File: src/rtl/gift_128_pkg.sv
`default_nettype none
// ============================================================================
// Module      : gift_128_pkg
// Description : Shared constants, FSM state encoding and helpers for the
//               GIFT-128 bus ingress block.
// Revision    : 1.0 - initial release
// ============================================================================
package gift_128_pkg;

    localparam int GIFT_BLK_W = 128;

    // Bit positions inside the sticky error vector
    localparam int ERR_FRAME = 0;
    localparam int ERR_NOKEY = 1;
    localparam int ERR_TMO   = 2;

    typedef enum logic [2:0] {
        ST_IDLE       = 3'd0,
        ST_COLLECT    = 3'd1,
        ST_PEND       = 3'd2,
        ST_ISSUE_KEY  = 3'd3,
        ST_ISSUE_DATA = 3'd4,
        ST_KEY_GAP    = 3'd5
    } state_t;

    // Number of stream beats that make up one 128-bit block
    function automatic int beats(input int word_w);
        return GIFT_BLK_W / word_w;
    endfunction

endpackage
`default_nettype wire

File: src/rtl/gift_128_word_asm.sv
`default_nettype none
// ============================================================================
// Module      : gift_128_word_asm
// Description : Beat counter, word placement and framing check. Presents the
//               block including the word on the bus so a completed block can
//               be consumed in the same cycle as its final beat.
// Revision    : 1.0 - initial release
// ============================================================================
module gift_128_word_asm
    import gift_128_pkg::*;
#(
    parameter int WORD_W    = 32,
    parameter bit MSW_FIRST = 1'b1
) (
    input  logic                  clk_i,
    input  logic                  reset,
    input  logic                  accept,
    input  logic [WORD_W-1:0]     s_data,
    input  logic                  s_is_key,
    input  logic                  s_last,
    output logic [GIFT_BLK_W-1:0] blk,
    output logic                  blk_done,
    output logic                  blk_is_key,
    output logic                  frame_err
);
    localparam int              BEATS     = beats(WORD_W);
    localparam int              CNT_W     = (BEATS > 1) ? $clog2(BEATS) : 1;
    localparam logic [CNT_W-1:0] LAST_BEAT = CNT_W'(BEATS - 1);

    logic [CNT_W-1:0]      r_cnt;
    logic                  r_type;
    logic [GIFT_BLK_W-1:0] r_buf;
    logic [CNT_W-1:0]      w_slot;
    logic                  w_first;
    logic                  w_last_beat;

    generate
        if (MSW_FIRST) begin : g_msw_first
            assign w_slot = LAST_BEAT - r_cnt;
        end else begin : g_lsw_first
            assign w_slot = r_cnt;
        end
    endgenerate

    assign w_first     = (r_cnt == '0);
    assign w_last_beat = (r_cnt == LAST_BEAT);
    assign blk_is_key  = w_first ? s_is_key : r_type;
    assign frame_err   = accept && ((!w_first && (s_is_key != r_type)) || (s_last != w_last_beat));
    assign blk_done    = accept && w_last_beat && !frame_err;

    // Merge the word on the bus into the held buffer at its slot
    always_comb begin
        blk = r_buf;
        if (accept) begin
            blk[int'(w_slot)*WORD_W +: WORD_W] = s_data;
        end
    end

    // Beat counter, block type latch and buffer update
    always_ff @(posedge clk_i or posedge reset) begin
        if (reset) begin
            r_cnt  <= '0;
            r_type <= 1'b0;
            r_buf  <= '0;
        end else if (accept) begin
            if (w_first) begin
                r_type <= s_is_key;
            end
            if (frame_err || w_last_beat) begin
                r_cnt <= '0;
            end else begin
                r_cnt <= r_cnt + 1'b1;
            end
            if (!frame_err) begin
                r_buf <= blk;
            end
        end
    end

endmodule
`default_nettype wire

File: src/rtl/gift_128_bus_ingress.sv
`default_nettype none
// ============================================================================
// Module      : gift_128_bus_ingress
// Description : Stream-to-block feeder for the GIFT-128 core. Assembles key
//               and plaintext blocks, issues load pulses and keeps data and
//               key reloads away from an encryption in flight.
// Revision    : 1.0 - initial release
// ============================================================================
module gift_128_bus_ingress
    import gift_128_pkg::*;
#(
    parameter int WORD_W       = 32,
    parameter bit MSW_FIRST    = 1'b1,
    parameter int KEY_GAP      = 2,
    parameter int CORE_TIMEOUT = 256
) (
    input  logic                  clk_i,
    input  logic                  reset,
    input  logic                  s_valid,
    output logic                  s_ready,
    input  logic [WORD_W-1:0]     s_data,
    input  logic                  s_is_key,
    input  logic                  s_last,
    output logic                  key_input_valid,
    output logic [GIFT_BLK_W-1:0] key_input,
    output logic                  data_input_valid,
    output logic [GIFT_BLK_W-1:0] data_input,
    input  logic                  cipher_out_valid,
    output logic [2:0]            err_o,
    input  logic                  err_clr,
    output logic [15:0]           blk_cnt
);
    localparam int GAP_W = $clog2(KEY_GAP + 2);
    localparam int TMO_W = $clog2(CORE_TIMEOUT + 1);

    state_t                r_state;
    state_t                w_next;
    logic                  r_run;
    logic [GAP_W-1:0]      r_gap;
    logic                  r_busy;
    logic [TMO_W-1:0]      r_tmo;
    logic                  r_cov_q;
    logic                  r_key_loaded;
    logic                  r_pend_key;
    logic [GIFT_BLK_W-1:0] r_key;
    logic [GIFT_BLK_W-1:0] r_data;
    logic [2:0]            r_err;
    logic [15:0]           r_blk_cnt;

    logic [GIFT_BLK_W-1:0] w_blk;
    logic w_blk_done, w_blk_is_key, w_frame_err;
    logic w_accept, w_rise, w_free, w_tmo;
    logic w_issue, w_issue_key, w_go_key, w_go_data, w_drop;
    logic [2:0] w_err_set;

    gift_128_word_asm #(
        .WORD_W    (WORD_W),
        .MSW_FIRST (MSW_FIRST)
    ) u_asm (
        .clk_i      (clk_i),
        .reset      (reset),
        .accept     (w_accept),
        .s_data     (s_data),
        .s_is_key   (s_is_key),
        .s_last     (s_last),
        .blk        (w_blk),
        .blk_done   (w_blk_done),
        .blk_is_key (w_blk_is_key),
        .frame_err  (w_frame_err)
    );

    // Stalled while a finished block waits or the core settles a new key
    assign s_ready  = r_run && (r_state != ST_PEND) && (r_gap == '0);
    assign w_accept = s_valid && s_ready;

    // A rising completion edge frees the core in the cycle it is seen
    assign w_rise = cipher_out_valid && !r_cov_q;
    assign w_free = !r_busy || w_rise;
    assign w_tmo  = r_busy && !w_rise && (r_tmo == '0);

    assign w_issue     = ((r_state == ST_PEND) || w_blk_done) && w_free;
    assign w_issue_key = (r_state == ST_PEND) ? r_pend_key : w_blk_is_key;
    assign w_go_key    = w_issue && w_issue_key;
    assign w_go_data   = w_issue && !w_issue_key && r_key_loaded;
    assign w_drop      = w_issue && !w_issue_key && !r_key_loaded;

    assign key_input_valid  = (r_state == ST_ISSUE_KEY);
    assign data_input_valid = (r_state == ST_ISSUE_DATA);
    assign key_input        = r_key;
    assign data_input       = r_data;
    assign err_o            = r_err;
    assign blk_cnt          = r_blk_cnt;

    // State register; r_run holds s_ready low until the first clock after reset
    always_ff @(posedge clk_i or posedge reset) begin
        if (reset) begin
            r_state <= ST_IDLE;
            r_run   <= 1'b0;
        end else begin
            r_state <= w_next;
            r_run   <= 1'b1;
        end
    end

    // Next-state: issue decisions first, then assembly progress, then drain
    always_comb begin
        w_next = r_state;
        if (w_go_key) begin
            w_next = ST_ISSUE_KEY;
        end else if (w_go_data) begin
            w_next = ST_ISSUE_DATA;
        end else if (w_drop || w_frame_err) begin
            w_next = ST_IDLE;
        end else if (w_blk_done) begin
            w_next = ST_PEND;
        end else if (w_accept) begin
            w_next = ST_COLLECT;
        end else begin
            case (r_state)
                ST_ISSUE_KEY, ST_KEY_GAP: w_next = (r_gap > GAP_W'(1)) ? ST_KEY_GAP : ST_IDLE;
                ST_ISSUE_DATA:            w_next = ST_IDLE;
                default:                  w_next = r_state;
            endcase
        end
    end

    // Issue datapath: output registers, key status, pending type, gap timer
    always_ff @(posedge clk_i or posedge reset) begin
        if (reset) begin
            r_key        <= '0;
            r_data       <= '0;
            r_blk_cnt    <= '0;
            r_key_loaded <= 1'b0;
            r_pend_key   <= 1'b0;
            r_gap        <= '0;
        end else begin
            if (w_blk_done) begin
                r_pend_key <= w_blk_is_key;
            end
            if (w_go_key) begin
                r_key        <= w_blk;
                r_key_loaded <= 1'b1;
                r_gap        <= GAP_W'(KEY_GAP);
            end else if (r_gap != '0) begin
                r_gap <= r_gap - 1'b1;
            end
            if (w_go_data) begin
                r_data    <= w_blk;
                r_blk_cnt <= r_blk_cnt + 16'd1;
            end
        end
    end

    // Core occupancy with completion-edge detect and watchdog
    always_ff @(posedge clk_i or posedge reset) begin
        if (reset) begin
            r_busy  <= 1'b0;
            r_tmo   <= '0;
            r_cov_q <= 1'b0;
        end else begin
            r_cov_q <= cipher_out_valid;
            if (w_go_data) begin
                r_busy <= 1'b1;
                r_tmo  <= TMO_W'(CORE_TIMEOUT - 1);
            end else if (r_busy) begin
                if (w_rise || w_tmo) begin
                    r_busy <= 1'b0;
                end else begin
                    r_tmo <= r_tmo - 1'b1;
                end
            end
        end
    end

    // Error sources for this cycle
    always_comb begin
        w_err_set            = '0;
        w_err_set[ERR_FRAME] = w_frame_err;
        w_err_set[ERR_NOKEY] = w_drop;
        w_err_set[ERR_TMO]   = w_tmo;
    end

    // Sticky errors; a new error outranks a simultaneous clear
    always_ff @(posedge clk_i or posedge reset) begin
        if (reset) begin
            r_err <= '0;
        end else begin
            r_err <= (r_err & {3{!err_clr}}) | w_err_set;
        end
    end

endmodule
`default_nettype wire

File: config.mk
export PLATFORM = ihp-sg13g2
export DESIGN_NAME = gift_128_bus_ingress
export DESIGN_NICKNAME = d
export VERILOG_FILES = /design/src/rtl/gift_128_pkg.sv /design/src/rtl/gift_128_word_asm.sv /design/src/rtl/gift_128_bus_ingress.sv
export SDC_FILE = /design/constraint.sdc
export NUM_CORES = 1
export LEC_CHECK = 0
export BUFFER_PORTS_ARGS = -buffer_cell sg13g2_buf_2
export CAP_MARGIN = 40
export CORE_ASPECT_RATIO = 0.75
export CORE_MARGIN = 20
export CORE_UTILIZATION = 45
export CTS_CLUSTER_DIAMETER = 60
export DETAILED_ROUTE_END_ITERATION = 8
export GPL_TIMING_DRIVEN = 0
export PLACE_DENSITY = 0.66
export SYNTH_ARGS = -nofsm -noshare
export SYNTH_HDL_FRONTEND = slang
export SYNTH_SLANG_ARGS = --single-unit
File: constraint.sdc
create_clock -name clk_i -period 11.2 [get_ports clk_i]
set_clock_uncertainty 0.2 [all_clocks]
set_input_delay 0.56 -clock clk_i [delete_from_list [all_inputs] [get_ports clk_i]]
set_output_delay 0.56 -clock clk_i [all_outputs]
set_load 0.05 [all_outputs]
==> impl_metrics.sql, run 1 <==
INSERT INTO impl_metrics (metric_group, metric, value, unit) VALUES
('power_and_ir_drop', 'worst_ir_drop_vdd', '0.00134', 'V'),
('die', 'die-width', '355', 'um'),
('cts', 'post-cts-setup-buffers', '0', ''),
('synth', 'yosysUniqueCellTypes', '34', ''),
('place', 'place_ws', '8160', 'ps'),
('sta', 'report.final.slew_viol_count', '0', ''),
('synth', 'synth.largest_area_cell', 'sg13g2_dfrbpq_1', ''),
('worst_setup_path', 'regToRegEndpoint', 'key_input[31]$_DFFE_PP0P_', ''),
('sta', 'slew_headroom', '0.747', ''),
('detailed_routing', 'detail_route.wirelength.metal2', '36600', 'um'),
('run', 'timing.max_cap.violations', '0', ''),
('detailed_routing', 'vias_per_cell', '6.36', ''),
('sta', 'fin_tns_setup', '0', 'ps'),
('cells_and_area', 'post_route_cells_drive_above_1_share', '0.262', ''),
('cts', 'clockRootBuffer', 'sg13g2_buf_16', ''),
('die', 'floorplan_die_height', '276', 'um'),
('die', 'design.core.area', '0.0726', 'mm^2'),
('power_and_ir_drop', 'p_per_area', '148', 'mW/mm^2'),
('cells_and_area', 'layout.area.seq', '0.0208', 'mm^2'),
('cts', 'clock_sinks', '425', ''),
('worst_setup_path', 'critical_path.slowest_cell', 'sg13g2_buf_1', ''),
('min_path', 'min_delay_path_depth', '2', ''),
('worst_setup_path', 'critical_path_arrival', '2760', 'ps'),
('synth', 'yosys_warnings', '1', ''),
('sta', 'max_freq', '361', 'MHz'),
('worst_setup_path', 'crit_buf_inv', '8', ''),
('detailed_routing', 'final_wirelength', '73200', 'um'),
('min_path', 'min_from', 'err_o[0]$_DFF_PP0_', ''),
('place', 'dp.cells', '1630', ''),
('sta', 'total_setup_violations_reported_at_the_end_of_the_flow', '0', ''),
('worst_setup_path', 'timing.critical_path.depth', '14', ''),
('sta', 'fin_crit_sh', '0.247', ''),
('worst_setup_path', 'critical_path_required', '11190', 'ps'),
('status', 'violations', 'max-fanout violations', ''),
('synth', 'yosys.cell_count.top_type', 'sg13g2_mux2_1', ''),
('die', 'row_cnt', '61', ''),
('cts', 'htree_num_levels', '4', ''),
('place', 'detailed_place_hpwl', '57200', 'um'),
('sta', 'drv_fanout', '1', ''),
('worst_setup_path', 'slowest_delay', '490', 'ps'),
('synth', 'syn_area_per_cell', '27.5', 'um^2'),
('cts', 'cts_tree', 'done', ''),
('place', 'io_buffers', '284', ''),
('status', 'run_status', 'finished, violations left', ''),
('global_routing', 'grt_max_degree', '17', ''),
('synth', 'synth_commonest_cells', '515 x sg13g2_mux2_1, 425 x sg13g2_dfrbpq_1, 38 x sg13g2_buf_1', ''),
('detailed_routing', 'drt_first_pass_iters', '4', ''),
('detailed_routing', 'detailroute.via_count', '10900', ''),
('cts', 'clock_latency', '320', 'ps'),
('global_routing', 'global_route_wire_length_before_repair', '105000', 'um'),
('sta', 'rsz_0062_raised_after_global_routing', 'no', ''),
('cells_and_area', 'fill_cells', '3576', ''),
('min_path', 'hold_end', 'err_o[0]$_DFF_PP0_', ''),
('die', 'number_of_tap_cells_inserted', '0', ''),
('worst_setup_path', 'critPathMaxFanout', '8', ''),
('synth', 'synth.yosys.seq_area_share', '0.621', ''),
('sta', 'period_minus_slack', '2770', 'ps'),
('worst_setup_path', 'regToRegSetupSlack', '8430', 'ps'),
('worst_setup_path', 'r2r-start', 'r_state[1]$_DFFE_PP0P_', ''),
('global_routing', 'grt_util_all_layers', '0.0954', ''),
('cells_and_area', 'multi_input_comb_area', '0.0109', 'mm^2'),
('worst_setup_path', 'timing.critical_path.from_type', 'flop', ''),
('detailed_routing', 'detailedRoute.firstIterationViolations', '448', ''),
('global_routing', 'overflow', '0', ''),
('synth', 'synthCells', '1217', ''),
('sta', 'hold_violations', '0', ''),
('cells_and_area', 'layoutNonFillerInstCount', '1720', ''),
('sta', 'fin_ws', '8430', 'ps'),
('synth', 'synth_area_leaders', 'sg13g2_dfrbpq_1 62%, sg13g2_mux2_1 28%, sg13g2_buf_8 1.6%', ''),
('cells_and_area', 'areaGrowthSynthToFinish', '22.0', '%'),
('detailed_routing', 'antenna_left', '0', '');
==> stage by stage <==
step | instance area [um^2] | util | total power [uW]
2_1_floorplan | 33500 | - | 4050
3_3_place_gp | 36100 | 0.497 | 4500
3_5_place_dp | 37000 | 0.510 | 4480
4_1_cts | 40900 | 0.563 | 6080
5_1_grt | 40900 | 0.563 | 6240
6_report | 40900 | 0.563 | 6050
==> logic make-up (layout without fill, tap and decap cells) <==
kind of cell	count (synthesis)	count (layout)	share of synthesized area
muxes	515	515	0.279
DFF	425	425	0.621
buffers and inverters	121	624	0.0524
and+or+nand+nor	109	109	0.0312
AOI/OAI and AO/OA	27	27	0.00811
xor gates and xnor gates	19	19	0.00823
other	1	1	0.000216
==> report_power, final <==
| group | total [uW] | internal [uW] | switching, uW |
|---|---|---|---|
| clock network | 1590 | 1100 | 492 |
| logic | 1550 | 665 | 884 |
| registers | 2910 | 2740 | 173 |
| total | 6050 | 4500 | 1550 |
==> layout by cell type, fill, tap and decap left out, types with 4 or more instances in the layout <==
| cell type | count |
|---|---|
| sg13g2_inv_1 | 15 |
| sg13g2_and3_1 | 8 |
| sg13g2_a21oi_1 | 7 |
| sg13g2_or3_1 | 4 |
| sg13g2_xnor2_1 | 15 |
| sg13g2_nor3_1 | 8 |
| sg13g2_xor2_1 | 4 |
| sg13g2_nand2_1 | 19 |
| sg13g2_nor2b_1 | 6 |
| sg13g2_buf_4 | 22 |
| sg13g2_or2_1 | 4 |
| sg13g2_nor2_1 | 11 |
| sg13g2_dfrbpq_1 | 425 |
| sg13g2_buf_2 | 299 |
| sg13g2_o21ai_1 | 12 |
| sg13g2_nand2b_1 | 8 |
| sg13g2_buf_8 | 24 |
| sg13g2_and2_1 | 4 |
| sg13g2_buf_1 | 167 |
| sg13g2_nand3_1 | 16 |
| sg13g2_buf_16 | 93 |
| sg13g2_nand4_1 | 5 |
| sg13g2_mux2_1 | 515 |
==> metal layers <==
layer   global-route usage  vias up  part of all wire
Metal4           0.0000861        3            0.0057
Metal3               0.173       72              0.49
Metal1                   -     5631                 -
Metal2               0.212     5230              0.50
Metal5                   0        -          0.000082
==> final cells by class <==
type	instances	share of cell area
multi-input cells	670	0.267
clock inverters	5	0.000931
plain buffers	107	0.0411
inverters	14	0.00186
clock buffers	85	0.0937
repair buffers	413	0.0859
flip-flops and latches	425	0.509
tie cells	1	0.000177
==> flip-flops by register name, indices dropped and copies added, names as in the netlist <==
name and count:
blk_cnt 16, r_tmo 9, r_run 1, err_o 3, r_key_loaded 1, r_busy 1
data_input 128, u_asm.r_cnt 2, r_gap 2, r_pend_key 1, key_input 128, u_asm.r_type 1
u_asm.r_buf 128, r_cov_q 1, r_state 3
==> worst max-delay path by stage <==
stage / start / end / slack (ps)
floorplan: reset / blk_cnt[0]$_DFFE_PP0P_ / 3090
global placement: reset / blk_cnt[2]$_DFFE_PP0P_ / 220
detailed placement: s_is_key / key_input[65]$_DFFE_PP0P_ / 8160
CTS: r_state[1]$_DFFE_PP0P_ / key_input[60]$_DFFE_PP0P_ / 8410
global route: r_state[1]$_DFFE_PP0P_ / key_input[60]$_DFFE_PP0P_ / 8260
finish: r_state[1]$_DFFE_PP0P_ / key_input[31]$_DFFE_PP0P_ / 8430
==> worst min-delay path: stages (launching register included) <==
cell             delay (ps)
sg13g2_dfrbpq_1         170
sg13g2_inv_1             30
sg13g2_o21ai_1           50
(Power assumes the default switching activity.)
==> run 2, diff against run 1 <==
==> constraint.sdc (replaced) <==
create_clock -name clk_i -period 2.67 [get_ports clk_i]
set_clock_uncertainty 0.2 [all_clocks]
set_input_delay 0.1335 -clock clk_i [delete_from_list [all_inputs] [get_ports clk_i]]
set_output_delay 0.1335 -clock clk_i [all_outputs]
set_load 0.05 [all_outputs]
==> impl_metrics.sql, run 2 (synthesis results as in run 1) <==
INSERT INTO impl_metrics (metric_group, metric, value, unit) VALUES
('sta', 'total_setup_violations_reported_at_the_end_of_the_flow', '0', ''),
('cts', 'cts-root-to-sink-buffers', '3', ''),
('detailed_routing', 'vias_per_cell', '6.34', ''),
('sta', 'drv_fanout', '1', ''),
('detailed_routing', 'detailedRoute.firstIterationViolations', '405', ''),
('cells_and_area', 'layout_net_count', '1782', ''),
('cts', 'clock_sinks', '425', ''),
('sta', 'rsz_0062_raised_after_global_routing', 'no', ''),
('global_routing', 'global_route_wire_length_before_repair', '105000', 'um'),
('die', 'design.core.area', '0.0726', 'mm^2'),
('power_and_ir_drop', 'power.leakage', '2.33', 'uW'),
('die', 'row_cnt', '61', ''),
('sta', 'worst_hold_slack', '64.9', 'ps'),
('power_and_ir_drop', 'worst_ir_drop_vdd', '0.00945', 'V'),
('global_routing', 'overflow', '0', ''),
('cells_and_area', 'post_route_cells_drive_above_1_share', '0.260', ''),
('die', 'number_of_tap_cells_inserted', '0', ''),
('place', 'detailed_place_hpwl', '56800', 'um'),
('worst_setup_path', 'critical_path_arrival', '2480', 'ps'),
('detailed_routing', 'detailroute.via_count', '11100', ''),
('cts', 'tritoncts.num_buffers', '74', ''),
('cts', 'clockRootBuffer', 'sg13g2_buf_16', ''),
('worst_setup_path', 'worstSetupPathType', 'flop to flop', ''),
('global_routing', 'grt_pass1_vias', '12700', ''),
('worst_setup_path', 'critical_path_required', '2660', 'ps'),
('sta', 'hold_violations', '0', ''),
('global_routing', 'grt_max_degree', '17', ''),
('cells_and_area', 'multi_input_comb_area', '0.0109', 'mm^2'),
('cells_and_area', 'layout.area.seq', '0.0208', 'mm^2'),
('worst_setup_path', 'setup.worst_path.end_class', 'flop', ''),
('global_routing', 'antenna_violations_before_repair', '0', ''),
('worst_setup_path', 'regToRegSetupSlack', '180', 'ps'),
('die', 'die-area', '0.0982', 'mm^2'),
('sta', 'max_freq', '402', 'MHz'),
('detailed_routing', 'detail_route.drc_violations', '0', ''),
('min_path', 'min_delay_path_depth', '5', ''),
('place', 'io_buffers', '284', ''),
('detailed_routing', 'final_wirelength', '72900', 'um'),
('detailed_routing', 'drt_first_pass_iters', '4', ''),
('detailed_routing', 'drt-wirelength-per-cell', '41.5', 'um'),
('cts', 'htree_num_levels', '4', ''),
('place', 'routabilityCongestion', '0.568', ''),
('cts', 'post-cts-setup-buffers', '0', ''),
('worst_setup_path', 'r2r.worst_path.cells', '12', ''),
('cts', 'clkTransAtPathRegs', '20', 'ps'),
('status', 'violations', 'max-fanout violations', ''),
('power_and_ir_drop', 'p_per_area', '610', 'mW/mm^2'),
('power_and_ir_drop', 'totalPowerFinal', '25300', 'uW'),
('worst_setup_path', 'timing.critical_path.from_type', 'flop', ''),
('die', 'initial_utilization', '0.462', ''),
('die', 'floorplan_die_height', '276', 'um'),
('sta', 'period_minus_slack', '2490', 'ps'),
('cells_and_area', 'fill_cells', '3435', ''),
('worst_setup_path', 'critPathMaxFanout', '8', ''),
('sta', 'report.final.slew_viol_count', '0', ''),
('run', 'timing.max_cap.violations', '0', ''),
('cells_and_area', 'final_cell_mix', '515 x sg13g2_mux2_1, 425 x sg13g2_dfrbpq_1, 303 x sg13g2_buf_2', ''),
('die', 'die-width', '355', 'um'),
('sta', 'tightestPinTransition', '396', 'ps'),
('status', 'run_status', 'finished, violations left', ''),
('global_routing', 'grt_util_all_layers', '0.0946', ''),
('min_path', 'timing.hold.worst.class', 'primary input to flop', ''),
('sta', 'fin_crit_sh', '0.932', ''),
('cts', 'cts_tree', 'done', ''),
('die', 'floorplan.io_pins', '317', ''),
('cells_and_area', 'mostFrequentLayoutCell', 'sg13g2_mux2_1', ''),
('sta', 'slew_headroom', '0.842', ''),
('detailed_routing', 'antenna_left', '0', ''),
('cells_and_area', 'areaGrowthSynthToFinish', '23.8', '%'),
('cells_and_area', 'antenna-diode-count', '0', ''),
('cts', 'clock_latency', '310', 'ps');
## run 2: cell types whose count changed in the layout (fill, tap and decap cells not counted), sizes merged
cell         delta
buf             -1
inv             +3
dlygate4sd3    +36
## run 2: path summary, 6_finish.rpt
path,end,from
worst max-delay path,data_input[75]$_DFFE_PP0P_,u_asm.r_cnt[0]$_DFFE_PP0P_
worst min-delay path,r_state[2]$_DFFE_PP0P_,s_valid
worst max register to register,data_input[75]$_DFFE_PP0P_,u_asm.r_cnt[0]$_DFFE_PP0P_
worst min register to register,blk_cnt[8]$_DFFE_PP0P_,blk_cnt[8]$_DFFE_PP0P_
max in group asynchronous,key_input[107]$_DFFE_PP0P_,reset
min in group asynchronous,u_asm.r_buf[54]$_DFFE_PP0P_,reset
## run 2: final cells by class
class,count,area share
flip-flops and latches,425,0.502
multi-input cells,670,0.264
repair buffers,450,0.0996
clock buffers,83,0.0907
plain buffers,107,0.0405
inverters,14,0.00197
clock inverters,8,0.00162
tie cells,1,0.000175
## run 2: worst max-delay path, cell delays in order (launching register included)
cell	delay, ps
sg13g2_dfrbpq_1	180
sg13g2_buf_8	70
sg13g2_buf_1	160
sg13g2_nand3_1	190
sg13g2_nor4_1	140
sg13g2_and4_1	200
sg13g2_or2_1	80
sg13g2_buf_2	90
sg13g2_buf_8	80
sg13g2_buf_1	250
sg13g2_buf_4	200
sg13g2_buf_1	270
sg13g2_mux2_1	230
## run 2: what timing repair did
| action | 4_1_cts | 5_1_grt |
|---|---|---|
| endpoints found under the hold margin | 137 | 0 |
| gates resized for setup | 1 | 3 |
| hold buffers | 36 | 0 |
| endpoints found under the setup margin | 4 | 73 |
## run 2: where the power goes
group / switching [uW] / total, uW / internal, uW
Combinational: 3690 / 6500 / 2810
Sequential: 719 / 12200 / 11500
Clock: 2080 / 6610 / 4530
## run 2: layer usage
layer	part of all wire	global-route usage	vias up	wire length, um
Metal1	-	-	5713	-
Metal2	0.49	0.207	5357	35600
Metal3	0.50	0.174	67	36600
Metal4	0.0091	0	0	664
Metal5	0	0	-	0
## run 2: stage by stage
step	cells	utilization	instance area, um^2	setup slack (ps)	TNS, ps
global route	1758	0.571	41500	9.52	0
floorplan	1217	-	33500	297	0
detailed placement	1631	0.511	37100	23.3	0
finish	1758	0.571	41500	183	0
CTS	1758	0.571	41500	26.3	0
global placement	1501	0.497	36100	-630	-199690
